$ cat config.mk
export PLATFORM = asap7
export DESIGN_NAME = i2c_reg_target
export DESIGN_NICKNAME = d
export VERILOG_FILES = /design/src/rtl/i2c_reg_target.sv
export SDC_FILE = /design/constraint.sdc
export NUM_CORES = 1
export LEC_CHECK = 0
export ABC_AREA = 1
export BUFFER_PORTS_ARGS = -buffer_cell BUFx2_ASAP7_75t_R
export CAP_MARGIN = 40
export CORE_UTILIZATION = 35
export CORNER = TC
export CTS_BUF_LIST = BUFx4_ASAP7_75t_R BUFx8_ASAP7_75t_R
export DETAILED_ROUTE_END_ITERATION = 10
export PLACE_DENSITY = 0.65
export SKIP_LAST_GASP = 1
export SYNTH_ARGS = -nofsm -noshare
export SYNTH_HDL_FRONTEND = slang
export SYNTH_SLANG_ARGS = --single-unit
$ cat constraint.sdc
# times in ps, capacitances in fF
create_clock -name clk_i -period 370 [get_ports clk_i]
set_clock_uncertainty 15 [all_clocks]
set_input_delay 74 -clock clk_i [delete_from_list [all_inputs] [get_ports clk_i]]
set_output_delay 74 -clock clk_i [all_outputs]
set_load 5 [all_outputs]
$ cat src/rtl/i2c_reg_target.sv
// i2c_reg_target: I2C target exposing a register file through an 8-bit
// register pointer. A write transaction sets the pointer (register id byte)
// and then stores data bytes. A read transaction returns bytes starting at
// the current pointer.
//
// Ports
//   clk_i, rst_ni               system clock, async active-low reset
//   assigned_address_i [6:0]    primary 7-bit target address
//   aux_address_i [6:0]         secondary address, matched when aux_address_en_i=1
//   auto_inc_i                  pointer advances after each data byte when 1
//   scl_i, sda_i                raw bus levels (synchronised internally)
//   sda_oe_o                    1 = pull SDA low
//   write_register_id_o/value_o/enable_o   one-cycle register write strobe
//   read_register_id_o          current pointer; read_register_value_i answers it
//   busy_o                      high between accepted START and STOP/abort
//   dbg_state_o                 FSM state encoding
module i2c_reg_target #(
    parameter int REG_COUNT   = 256,
    parameter int SYNC_STAGES = 2
) (
    input  logic       clk_i,
    input  logic       rst_ni,
    input  logic [6:0] assigned_address_i,
    input  logic [6:0] aux_address_i,
    input  logic       aux_address_en_i,
    input  logic       auto_inc_i,
    input  logic       scl_i,
    input  logic       sda_i,
    output logic       sda_oe_o,
    output logic [7:0] write_register_id_o,
    output logic [7:0] write_register_value_o,
    output logic       write_enable_o,
    output logic [7:0] read_register_id_o,
    input  logic [7:0] read_register_value_i,
    output logic       busy_o,
    output logic [3:0] dbg_state_o
);

    typedef enum logic [3:0] {
        IDLE      = 4'd0,
        ADDR      = 4'd1,
        ACK_ADDR  = 4'd2,
        REG_ID    = 4'd3,
        ACK_REG   = 4'd4,
        WR_DATA   = 4'd5,
        ACK_WR    = 4'd6,
        RD_DATA   = 4'd7,
        GET_ACK   = 4'd8,
        NACK_WAIT = 4'd9
    } state_t;

    localparam logic [8:0] REG_LIMIT = 9'(REG_COUNT);
    localparam logic [7:0] REG_MAX   = 8'(REG_COUNT - 1);

    logic [SYNC_STAGES-1:0] scl_sync_q, sda_sync_q;
    logic                   scl_prev_q, sda_prev_q;
    logic                   scl_s, sda_s;
    logic                   scl_rise, scl_fall, start_det, stop_det;

    state_t     state_q, state_d;
    logic [3:0] bit_cnt_q, bit_cnt_d;
    logic [7:0] shift_q, shift_d;
    logic [7:0] ptr_q, ptr_d;
    logic       sda_oe_q, sda_oe_d;
    logic       we_q, we_d;
    logic [7:0] wid_q, wid_d;
    logic [7:0] wval_q, wval_d;
    logic       busy_q, busy_d;
    logic       rw_q, rw_d;

    logic [7:0] byte_in;
    logic [7:0] ptr_next;
    logic       addr_match;

    assign scl_s     = scl_sync_q[SYNC_STAGES-1];
    assign sda_s     = sda_sync_q[SYNC_STAGES-1];
    assign scl_rise  = scl_s & ~scl_prev_q;
    assign scl_fall  = ~scl_s & scl_prev_q;
    // START/STOP need SCL high in both the previous and current sample so an
    // SDA change racing an SCL edge is not mistaken for a bus condition.
    assign start_det = scl_s & scl_prev_q & sda_prev_q & ~sda_s;
    assign stop_det  = scl_s & scl_prev_q & ~sda_prev_q & sda_s;

    assign byte_in    = {shift_q[6:0], sda_s};
    assign ptr_next   = (ptr_q == REG_MAX) ? 8'd0 : ptr_q + 8'd1;
    assign addr_match = (byte_in[7:1] == assigned_address_i) ||
                        (aux_address_en_i && (byte_in[7:1] == aux_address_i));

    always_ff @(posedge clk_i or negedge rst_ni) begin
        if (!rst_ni) begin
            scl_sync_q <= '1;
            sda_sync_q <= '1;
            scl_prev_q <= 1'b1;
            sda_prev_q <= 1'b1;
        end else begin
            scl_sync_q <= {scl_sync_q[SYNC_STAGES-2:0], scl_i};
            sda_sync_q <= {sda_sync_q[SYNC_STAGES-2:0], sda_i};
            scl_prev_q <= scl_s;
            sda_prev_q <= sda_s;
        end
    end

    always_comb begin
        state_d   = state_q;
        bit_cnt_d = bit_cnt_q;
        shift_d   = shift_q;
        ptr_d     = ptr_q;
        sda_oe_d  = sda_oe_q;
        we_d      = 1'b0;
        wid_d     = wid_q;
        wval_d    = wval_q;
        busy_d    = busy_q;
        rw_d      = rw_q;

        if (start_det) begin
            state_d   = ADDR;
            bit_cnt_d = 4'd0;
            sda_oe_d  = 1'b0;
            busy_d    = 1'b1;
        end else if (stop_det) begin
            state_d   = IDLE;
            bit_cnt_d = 4'd0;
            sda_oe_d  = 1'b0;
            busy_d    = 1'b0;
        end else begin
            case (state_q)
                ADDR, REG_ID, WR_DATA: begin
                    if (scl_rise) begin
                        shift_d   = byte_in;
                        bit_cnt_d = bit_cnt_q + 4'd1;
                        if (bit_cnt_q == 4'd7) begin
                            bit_cnt_d = 4'd0;
                            if (state_q == ADDR) begin
                                rw_d    = byte_in[0];
                                state_d = addr_match ? ACK_ADDR : NACK_WAIT;
                            end else if (state_q == REG_ID) begin
                                if ({1'b0, byte_in} < REG_LIMIT) begin
                                    ptr_d   = byte_in;
                                    state_d = ACK_REG;
                                end else begin
                                    state_d = NACK_WAIT;
                                end
                            end else begin
                                we_d    = 1'b1;
                                wid_d   = ptr_q;
                                wval_d  = byte_in;
                                if (auto_inc_i) ptr_d = ptr_next;
                                state_d = ACK_WR;
                            end
                        end
                    end
                end
                // ACK phases: the first SCL fall starts the ACK, the second
                // (end of the 9th clock) ends it; sda_oe_q tells them apart.
                ACK_ADDR, ACK_REG, ACK_WR: begin
                    if (scl_fall) begin
                        if (!sda_oe_q) begin
                            sda_oe_d = 1'b1;
                        end else begin
                            sda_oe_d  = 1'b0;
                            bit_cnt_d = 4'd0;
                            if (state_q == ACK_ADDR && rw_q) begin
                                state_d  = RD_DATA;
                                shift_d  = read_register_value_i;
                                sda_oe_d = ~read_register_value_i[7];
                            end else if (state_q == ACK_ADDR) begin
                                state_d = REG_ID;
                            end else begin
                                state_d = WR_DATA;
                            end
                        end
                    end
                end
                RD_DATA: begin
                    if (scl_rise) begin
                        bit_cnt_d = bit_cnt_q + 4'd1;
                    end else if (scl_fall) begin
                        if (bit_cnt_q == 4'd8) begin
                            sda_oe_d  = 1'b0;
                            bit_cnt_d = 4'd0;
                            if (auto_inc_i) ptr_d = ptr_next;
                            state_d   = GET_ACK;
                        end else begin
                            shift_d  = {shift_q[6:0], 1'b0};
                            sda_oe_d = ~shift_q[6];
                        end
                    end
                end
                // bit_cnt_q = 1 marks "controller ACKed" until the next fall.
                GET_ACK: begin
                    if (scl_rise) begin
                        if (!sda_s) bit_cnt_d = 4'd1;
                        else        state_d   = NACK_WAIT;
                    end else if (scl_fall && bit_cnt_q == 4'd1) begin
                        bit_cnt_d = 4'd0;
                        state_d   = RD_DATA;
                        shift_d   = read_register_value_i;
                        sda_oe_d  = ~read_register_value_i[7];
                    end
                end
                IDLE, NACK_WAIT: ;
                default: begin
                    state_d  = IDLE;
                    sda_oe_d = 1'b0;
                    busy_d   = 1'b0;
                end
            endcase
        end
    end

    always_ff @(posedge clk_i or negedge rst_ni) begin
        if (!rst_ni) begin
            state_q   <= IDLE;
            bit_cnt_q <= 4'd0;
            shift_q   <= 8'd0;
            ptr_q     <= 8'd0;
            sda_oe_q  <= 1'b0;
            we_q      <= 1'b0;
            wid_q     <= 8'd0;
            wval_q    <= 8'd0;
            busy_q    <= 1'b0;
            rw_q      <= 1'b0;
        end else begin
            state_q   <= state_d;
            bit_cnt_q <= bit_cnt_d;
            shift_q   <= shift_d;
            ptr_q     <= ptr_d;
            sda_oe_q  <= sda_oe_d;
            we_q      <= we_d;
            wid_q     <= wid_d;
            wval_q    <= wval_d;
            busy_q    <= busy_d;
            rw_q      <= rw_d;
        end
    end

    assign sda_oe_o               = sda_oe_q;
    assign write_enable_o         = we_q;
    assign write_register_id_o    = wid_q;
    assign write_register_value_o = wval_q;
    assign read_register_id_o     = ptr_q;
    assign busy_o                 = busy_q;
    assign dbg_state_o            = state_q;

endmodule

==> flow_summary.toml, run 1 <==
[cts]
postCtsSetupBuffers = 0
clk_pin_slew_ps = 28
clock_latency_ps = 60
ctsHoldBuffers = 2
cts_resized = 0
cts_tree = "built"
cts.sinks = 49
cts_buffers = 5
clk_path_buf_depth = 2
htreeDepth = 2
root_buffer = "BUFx4"

[job]
drv_cap = 0

[finish]
layout_common_cells = "INVx1, BUFx2, NOR2x1"
regArea_sq_um = 18.57
multi_input_area_sq_um = 26.68
num_antenna_cells = 0
final_cells = 596
utilization = 0.4213
fill_cells = 755
final_nets = 535
final_common_cell = "INVx1"
drive_gt1_frac = 0.2677
design_area_sq_um = 59.73
area_growth_pct = 18.89

[floorplanning]
rows = 44
initial_core_util = 0.3544
die_height_microns = 13.98
die_x_microns = 13.98
dieArea_sq_um = 195.5
ios = 59
core_area_sq_um = 141.8

[detailed_routing]
num_vias = 3490
wl_m2_microns = 365
highest_layer = "M5"
ant_nets = 0
first_iter_violations = 53
vias_per_cell = 5.856
totalWireLength_microns = 957
wl_m4_microns = 69
m3RoutedLength_microns = 488
drt_first_pass_iters = 4
wire_per_inst_microns = 1.606
drc = 0

[placed_design]
hpwl_microns = 775.9
dpl_cell_area_sq_um = 58.80
place_congestion = 0.5484
portBuffers = 58
dp.cells = 586

[sta]
maxSlewViolCount = 0
final_hold_viol_count = 0
maxSlewHeadroom = 0.5218
finalCritPeriodShare = 0.9333
fmax_ghz = 2.896
grt_setup_unrepaired = "no"
tightest_slew_ps = 153.0
period_needed_ps = 345.3
setup_viol = 0
finalSetupTns_ps = 0

[setup_path]
cpMostUsedCell = "NAND2x2"
max_stage_delay_ps = 97
required_ps = 398
rrSetupSlack_ps = 25
path_class = "reg2reg"
cp-start-kind = "flip-flop"
r2r-end = "dbg_state_o[1]$_DFFE_PN0P_"
crit_chain = "NAND2x2 > NOR2x2 > NAND2x2 > NAND2x2 > NOR3x1 > AOI21x1 > INVx2 > NAND2x1 > NAND2x1"
arrival_ps = 374
worstSetupStartpoint = "dbg_state_o[3]$_DFFE_PN0P_"
path_max_fanout = 7
crit_slowest_cell = "DFFASRHQNx1"
endpoint = "dbg_state_o[1]$_DFFE_PN0P_"
timing.rr.start = "dbg_state_o[3]$_DFFE_PN0P_"
endpoint_kind = "flip-flop"
r2r_cells = 9

[yosys]
synth_top_area_cell = "DFFASRHQNx1"
ys_warn_count = 1
netlist_instances = 395
ys_seq_area_frac = 0.3697
synth.top_cell.area_share = 0.3697
synthTopCellsByArea = "DFFASRHQNx1, NOR2x1, NAND2x1, AO21x1, OAI21x1"
syn_avg_cell_area_sq_um = 0.1272
yosysUniqueCellTypes = 35
syn-cell-area_sq_um = 50.24
ys_ff_latch = 49

[global_routing]
grt_first_pass_wirelength_microns = 1556
grt-ovfl-total = 0
grt_max_degree = 34
track_usage = 0.06222
grt_pass1_vias = 3405

[status]
outcome = "finished clean"

[power]
powerDensity_mw_per_mm2 = 14880
ir_drop_v = 0.003513
p_leak_nw = 42.87

[hold_path]
hp-class = "in2reg"
## critical path, delay by kind of cell (launching register included)
family | cells | cell delay [ps]
buffers and inverters | 1 | 16
flip-flops | 1 | 97
AO/OA/AOI/OAI | 1 | 32
AND/OR/NAND/NOR | 7 | 164
## registers in the layout, summed over array words and instances, names as in the netlist, 2 cells and up
register                cells
write_register_value_o      8
read_register_id_o          8
scl_sync_q                  2
dbg_state_o                 4
sda_sync_q                  2
write_register_id_o         8
shift_q                     7
bit_cnt_q                   4
## routing by layer
metal | GRT usage | up-vias
M1 | - | 1399
M2 | 0.1324 | 1908
M3 | 0.1315 | 141
M4 | 0.02083 | 42
M5 | 0.01621 | 0
M6 | 0 | 0
M7 | 0 | -
## report_power, final
part	total (mW)	switching, mW	internal, mW
Sequential	0.242	0.0626	0.179
Clock	0.0853	0.0532	0.0321
Combinational	0.562	0.345	0.217
## cell families (layout without fill, tap and decap cells)
kind of cell / after synthesis / in the layout / synth area share
flops: 49 / 49 / 0.3697
buf+inv: 90 / 155 / 0.09837
other cells: 1 / 49 / 0.0008706
xor+xnor: 14 / 14 / 0.04469
simple gates: 144 / 144 / 0.2838
compound gates: 97 / 97 / 0.2026
## how the worst min path moves through the flow
stage	cells past startpoint	to	startpoint
final	2	sda_sync_q[0]$_DFF_PN1_	sda_i
after floorplan	1	scl_sync_q[1]$_DFF_PN1_	scl_sync_q[0]$_DFF_PN1_
after detailed placement	1	sda_sync_q[1]$_DFF_PN1_	sda_sync_q[0]$_DFF_PN1_
after CTS	2	scl_sync_q[0]$_DFF_PN1_	scl_i
after global placement	1	sda_sync_q[1]$_DFF_PN1_	sda_sync_q[0]$_DFF_PN1_
after global routing	2	sda_sync_q[0]$_DFF_PN1_	sda_i
## metrics by stage
step / total power, mW / hold WS (ps) / setup slack (ps)
after global placement: 0.8057 / 33.05 / 32.71
after detailed placement: 0.8097 / 33.32 / 28.15
after floorplan: 0.7355 / 31.63 / 43.72
after global routing: 0.9290 / 9.867 / 13.36
after CTS: 0.8952 / 12.30 / 25.86
final: 0.8888 / 13.74 / 24.69
## cell usage after synthesis
library cell / instances
INVx1: 67
NOR2x1: 51
DFFASRHQNx1: 49
NAND2x1: 43
AO21x1: 41
OAI21x1: 29
AOI21x1: 13
XOR2x2: 13
AND3x1: 11
AND2x2: 8
BUFx2: 7
OA21x2: 7
NAND2x2: 6
NAND3x1: 6
NOR2x2: 6
INVx2: 5
AOI22x1: 4
INVx3: 3
OR3x1: 3
AND2x4: 2
AND3x2: 2
AND4x1: 2
BUFx3: 2
INVx5: 2
NOR3x1: 2
OAI22x1: 2
AO21x2: 1
BUFx12f: 1
BUFx6f: 1
INVx4: 1
INVx6: 1
NAND3x2: 1
OR2x2: 1
TIEHIx1: 1
XNOR2x2: 1
## area by class of cell
class / instances / share of cell area
Multi-Input combinational cell: 255 / 0.4467
Sequential cell: 49 / 0.3110
Timing Repair Buffer: 68 / 0.08592
Inverter: 79 / 0.06444
Tap cell: 88 / 0.04296
Tie cell: 49 / 0.03588
Clock buffer: 6 / 0.01025
Clock inverter: 2 / 0.002929
Power figures use the tool's default switching activity.
==> inputs of run 2 (changes only) <==
--- a/config.mk
+++ b/config.mk
@@ -8,11 +8,11 @@
 export ABC_AREA = 1
 export BUFFER_PORTS_ARGS = -buffer_cell BUFx2_ASAP7_75t_R
 export CAP_MARGIN = 40
-export CORE_UTILIZATION = 35
+export CORE_UTILIZATION = 55
 export CORNER = TC
 export CTS_BUF_LIST = BUFx4_ASAP7_75t_R BUFx8_ASAP7_75t_R
 export DETAILED_ROUTE_END_ITERATION = 10
-export PLACE_DENSITY = 0.65
+export PLACE_DENSITY = 0.89
 export SKIP_LAST_GASP = 1
 export SYNTH_ARGS = -nofsm -noshare
 export SYNTH_HDL_FRONTEND = slang
==> run 2 against run 1 <==
  * Utilization up 24 points
  * Die area fell by 32%
  * Sequential share of layout area is 0.24 points higher
  * Largest cell class unchanged
  * Critical path type unchanged
  * Highest routed layer unchanged
  * Non-clock buffer count down 2
  * Worst setup slack better by 2.3 ps
  * Sequential cell count unchanged
  * First-iteration DRC count increased by 30%
  * Critical endpoint is now read_register_id_o[7]$_DFFE_PN0P_
  * Critical path depth up 1
  * Largest power group unchanged
  * Worst hold slack worse by 1.7 ps
==> flow_summary.toml, run 2 (synthesis gave the netlist of run 1 again) <==
[global_routing]
grt_max_degree = 41
grt_pass1_vias = 3457
grt_first_pass_wirelength_microns = 1581
track_usage = 0.08870
grt-ovfl-total = 0

[sta]
maxSlewViolCount = 0
tightest_slew_ps = 187.5
setup_ws_ps = 26.97
period_needed_ps = 343.0
setup_viol = 0
grt_setup_unrepaired = "no"
fmax_ghz = 2.915
whs_ps = 12.00
maxSlewHeadroom = 0.4139
final_hold_viol_count = 0
finalCritPeriodShare = 0.9271
finalSetupTns_ps = 0

[setup_path]
endpoint_kind = "flip-flop"
cpMostUsedCell = "NAND2x2"
critical-path-top-delay-family = "simple AND/OR/NAND/NOR gates"
worstSetupStartpoint = "dbg_state_o[0]$_DFFE_PN0P_"
path_class = "reg2reg"
arrival_ps = 371
crit_slowest_cell = "DFFASRHQNx1"
r2r_cells = 10
timing.rr.start = "dbg_state_o[0]$_DFFE_PN0P_"
max_stage_delay_ps = 93
required_ps = 398
critPathBufInv = 3
critical_path_depth = 10
path_max_fanout = 8
crit_chain = "INVx5 > NAND2x2 > NOR2x2 > NAND2x2 > NAND2x2 > INVx2 > NAND2x2 > INVx5 > AO21x1 > NAND2x1"
cp-start-kind = "flip-flop"

[power]
ir_drop_v = 0.003972
switchingPower_uw = 468.2
seqPwrFrac = 0.271
p_int_uw = 425.3
powerDensity_mw_per_mm2 = 15080
combPwrFrac = 0.631
p_leak_nw = 42.71
power.total_uw = 893.5
clockPowerShare = 0.098
swShare = 0.5239

[cts]
clk_pin_slew_ps = 31
htreeDepth = 2
cts_buffers = 5
root_buffer = "BUFx4"
cts.sinks = 49
clk_path_buf_depth = 2
clock_latency_ps = 61
cts_tree = "built"

[finish]
final_nets = 533
final_cells = 576
utilization = 0.6599
final_common_cell = "INVx1"
layout_common_cells = "INVx1, BUFx2, NOR2x1"
drive_gt1_frac = 0.2648
area_growth_pct = 17.96
num_antenna_cells = 0
design_area_sq_um = 59.27

[placed_design]
dp_slack_ps = 29.45
hpwl_microns = 744.6
portBuffers = 58
dp.cells = 566
dpl_cell_area_sq_um = 58.10
place_congestion = 0.5656

[status]
outcome = "finished clean"

[detailed_routing]
drc = 0
vias_per_cell = 6.196
num_vias = 3569
first_iter_violations = 69
drt_first_pass_iters = 3
ant_nets = 0
wire_per_inst_microns = 1.627
totalWireLength_microns = 937

[floorplanning]
rows = 35
dieArea_sq_um = 133.6
initial_core_util = 0.5594
die_x_microns = 11.56
die_height_microns = 11.56
ios = 59
core_area_sq_um = 89.81

[hold_path]
hp-class = "in2reg"
holdPathStages = 2
worstHoldStart = "scl_i"

[job]
drv_cap = 0
==> run 2: repair_timing <==
item,in CTS,in global routing
setup buffers,0,0
hold endpoints to repair,2,0
endpoints found under the setup margin,0,0
resized for setup,0,0
hold buffers,2,0
==> run 2: area by class of cell <==
cell class	instances	area (sq um)
Clock buffer	5	0.5103
Clock inverter	3	0.5103
Fill cell	459	30.55
Inverter	79	3.849
Multi-Input combinational cell	255	26.68
Sequential cell	49	18.57
Tap cell	70	2.041
Tie cell	49	2.143
Timing Repair Buffer	66	4.957
==> run 2: metal layers <==
layer	global-route usage	vias to the layer above	part of all wire	wire length (microns)
M2	0.1941	1904	0.35	328
M3	0.1862	222	0.51	477
M1	-	1395	-	-
M7	0	-	0	0
M6	0	0	0	0
M4	0.02497	48	0.096	90
M5	0.02771	0	0.043	40
==> run 2: worst paths after layout <==
path,end,slack [ps]
worst max register to register,read_register_id_o[7]$_DFFE_PN0P_,27
worst min register to register,sda_sync_q[1]$_DFF_PN1_,30
max in group asynchronous,write_register_value_o[3]$_DFFE_PN0P_,215
worst min-delay path,scl_sync_q[0]$_DFF_PN1_,12
worst max-delay path,read_register_id_o[7]$_DFFE_PN0P_,27
min in group asynchronous,write_enable_o$_DFF_PN0_,28
==> run 2: worst reg2reg max path: cells and delay by family, from the launching register on <==
family	cells	stage delay, ps
AND/OR/NAND/NOR	6	138
flip-flops	1	93
buffers and inverters	3	55
AO/OA/AOI/OAI	1	26
==> run 2: power groups by stage <==
stage | Sequential, mW | Clock [mW] | Combinational [mW]
after floorplan | 0.224 | 0 | 0.512
after global placement | 0.245 | 0 | 0.553
after detailed placement | 0.246 | 0 | 0.562
after CTS | 0.242 | 0.0892 | 0.565
after global routing | 0.246 | 0.0937 | 0.591
final | 0.242 | 0.0877 | 0.564
==> inputs of run 3 (changes only) <==
--- a/config.mk
+++ b/config.mk
@@ -5,7 +5,6 @@
 export SDC_FILE = /design/constraint.sdc
 export NUM_CORES = 1
 export LEC_CHECK = 0
-export ABC_AREA = 1
 export BUFFER_PORTS_ARGS = -buffer_cell BUFx2_ASAP7_75t_R
 export CAP_MARGIN = 40
 export CORE_UTILIZATION = 55
@@ -13,7 +12,6 @@
 export CTS_BUF_LIST = BUFx4_ASAP7_75t_R BUFx8_ASAP7_75t_R
 export DETAILED_ROUTE_END_ITERATION = 10
 export PLACE_DENSITY = 0.89
-export SKIP_LAST_GASP = 1
 export SYNTH_ARGS = -nofsm -noshare
 export SYNTH_HDL_FRONTEND = slang
 export SYNTH_SLANG_ARGS = --single-unit
==> constraint.sdc (replaced) <==
# times in ps, capacitances in fF
create_clock -name clk_i -period 340 [get_ports clk_i]
set_clock_uncertainty 15 [all_clocks]
set_input_delay 68 -clock clk_i [delete_from_list [all_inputs] [get_ports clk_i]]
set_output_delay 68 -clock clk_i [all_outputs]
set_load 5 [all_outputs]
==> run 3 against run 2 <==
  * The run now ends with negative setup slack unresolved
  * Critical endpoint is now bit_cnt_q[2]$_DFFE_PN0P_
  * Routed wire length increased by 4.8%
  * Cell count decreased by 5.4%
  * Cell area decreased by 3.1%
  * Worst hold slack got worse by 4.8 ps
  * Largest cell class unchanged
  * Power increased by 2.6%
  * Sequential share of layout area increased by 1.0 points
  * Largest power group unchanged
  * Highest routed layer unchanged
  * Sequential power decreased by 5%
==> flow_summary.toml, run 3 <==
[status]
outcome = "finished with violations"
violations = "negative setup slack"

[placed_design]
hpwl_microns = 748.3
portBuffers = 58
place_congestion = 0.6008
dpl_cell_area_sq_um = 55.52
dp.cells = 528

[setup_path]
crit_slowest_cell = "DFFASRHQNx1"
cpMostUsedCell = "NAND2x1"
crit_chain = "NAND2x1 > AND2x2 > AO21x1 > AO221x1 > OA21x2 > OR5x1 > NAND2x1"
timing.rr.start = "dbg_state_o[1]$_DFFE_PN0P_"
arrival_ps = 376
endpoint_kind = "flip-flop"
worstSetupStartpoint = "dbg_state_o[1]$_DFFE_PN0P_"
critical-path-top-delay-family = "simple AND/OR/NAND/NOR gates"
r2r_cells = 7
cp-start-kind = "flip-flop"
path_class = "reg2reg"
required_ps = 370
path_max_fanout = 8
critPathBufInv = 0
max_stage_delay_ps = 87
rrSetupSlack_ps = -6
r2r-end = "bit_cnt_q[2]$_DFFE_PN0P_"

[yosys]
async_flop_share = 1.000
ys_seq_area_frac = 0.3970
yosysUniqueCellTypes = 38
synthTopCellsByArea = "DFFASRHQNx1, OA21x2, NAND2x1, AO21x1, XOR2x2"
ys.flop_type = "DFFASRHQNx1"
syn-cell-area_sq_um = 46.79
synth.top_cell.area_share = 0.3970
synth_common_cells = "DFFASRHQNx1, INVx1, NAND2x1, OA21x2, AO21x1"
syn_avg_cell_area_sq_um = 0.1329
ys_warn_count = 1
ys_ff_latch = 49
synth_top_area_cell = "DFFASRHQNx1"
synth_most_common_cell = "DFFASRHQNx1"
netlist_instances = 352

[sta]
grt_setup_unrepaired = "yes"
maxSlewViolCount = 0
setup_ws_ps = -6.009
finalSetupTns_ps = -6.908
fmax_ghz = 2.890
period_needed_ps = 346.0
finalCritPeriodShare = 1.018
final_hold_viol_count = 0
tightest_slew_ps = 156.1
setup_viol = 3
maxSlewHeadroom = 0.5123
whs_ps = 7.231

[global_routing]
grt_max_degree = 35
grt_pass1_vias = 3409
track_usage = 0.09711
grt-ovfl-total = 0
grt_first_pass_wirelength_microns = 1576

[hold_path]
holdPathStages = 2
min_to = "scl_sync_q[0]$_DFF_PN1_"
worstHoldStart = "scl_i"
hp-class = "in2reg"

[cts]
htreeDepth = 2
clk_path_buf_depth = 2
cts_tree = "built"
cts_buffers = 5
cts.sinks = 49
clock_latency_ps = 59
clk_pin_slew_ps = 30
root_buffer = "BUFx4"

[finish]
final_cells = 545
drive_gt1_frac = 0.4050
design_area_sq_um = 57.43
final_common_cell = "BUFx2"
fill_cells = 416
area_growth_pct = 22.75
layout_common_cells = "BUFx2, DFFASRHQNx1, TIEHIx1"
num_antenna_cells = 0
final_nets = 506

[detailed_routing]
ant_nets = 0
wl_m2_microns = 309
totalWireLength_microns = 982
first_iter_violations = 67
drt_first_pass_iters = 4
vias_per_cell = 6.905
wl_m4_microns = 118
drc = 0
num_vias = 3763
wire_per_inst_microns = 1.802
m3RoutedLength_microns = 495

[power]
ir_drop_v = 0.004816
powerDensity_mw_per_mm2 = 15960
p_leak_nw = 44.91

[floorplanning]
ios = 59
dieArea_sq_um = 126.0
die_x_microns = 11.22
die_height_microns = 11.22
initial_core_util = 0.5720
rows = 33
core_area_sq_um = 81.79

[job]
drv_cap = 0
-- run 3: worst max-delay path by stage --
stage | depth (start not counted) | endpoint
final | 7 | bit_cnt_q[2]$_DFFE_PN0P_
after CTS | 7 | bit_cnt_q[2]$_DFFE_PN0P_
after global placement | 7 | bit_cnt_q[2]$_DFFE_PN0P_
after floorplan | 8 | shift_q[3]$_DFFE_PN0P_
after global routing | 7 | bit_cnt_q[2]$_DFFE_PN0P_
after detailed placement | 7 | bit_cnt_q[2]$_DFFE_PN0P_
-- run 3: cell type report --
cell class | count | area (sq um) | area share
tie cells | 49 | 2.143 | 0.03732
flip-flops and latches | 49 | 18.57 | 0.3234
inverters | 52 | 2.435 | 0.04240
clock buffers | 5 | 0.5103 | 0.008886
repair buffers | 94 | 7.509 | 0.1307
clock inverters | 3 | 0.2624 | 0.004570
multi-input cells | 227 | 24.07 | 0.4191
well taps | 66 | 1.925 | 0.03351
-- run 3: report_power, final --
part | switching (mW) | total [mW] | leakage [nW] | internal, mW
Clock | 0.0594 | 0.0906 | 0.904 | 0.0312
Sequential | 0.0422 | 0.229 | 8.02 | 0.187
Combinational | 0.313 | 0.597 | 36.0 | 0.284
-- run 3: stage by stage --
step / total power, mW / utilization / setup slack, ps
after global routing: 0.9470 / 0.7021 / -9.792
after CTS: 0.8806 / 0.6911 / 2.685
after floorplan: 0.7020 / - / 4.095
final: 0.9166 / 0.7021 / -6.009
after global placement: 0.7822 / 0.6788 / 5.289
after detailed placement: 0.7907 / 0.6788 / -0.8832
-- run 3: what timing repair did --
item / in CTS / in global routing
pin swaps: 0 / 5
hold buffers: 2 / 0
endpoints found under the hold margin: 2 / 0
gates cloned: 0 / 1
resized for setup: 0 / 9
setup buffers: 1 / 5
endpoints found under the setup margin: 1 / 10
-- run 3: metal layers --
| metal | global-route usage | vias to the layer above | part of all wire |
|---|---|---|---|
| M2 | 0.2149 | 2008 | 0.31 |
| M4 | 0.02582 | 68 | 0.12 |
| M5 | 0.03117 | 0 | 0.059 |
| M3 | 0.2018 | 312 | 0.50 |
| M1 | - | 1375 | - |
| M6 | 0 | 0 | 0 |
| M7 | 0 | - | 0 |
-- run 3: kinds of logic (layout without fill, tap and decap cells) --
family | count (synthesis) | in the layout | synth area share
AOI/OAI and AO/OA | 104 | 104 | 0.2353
buffers and inverters | 75 | 154 | 0.09536
xor gates and xnor gates | 16 | 16 | 0.05516
and+or+nand+nor | 105 | 105 | 0.2107
other | 1 | 49 | 0.0009349
DFF | 49 | 49 | 0.3970
adders and majority gates | 2 | 2 | 0.005609
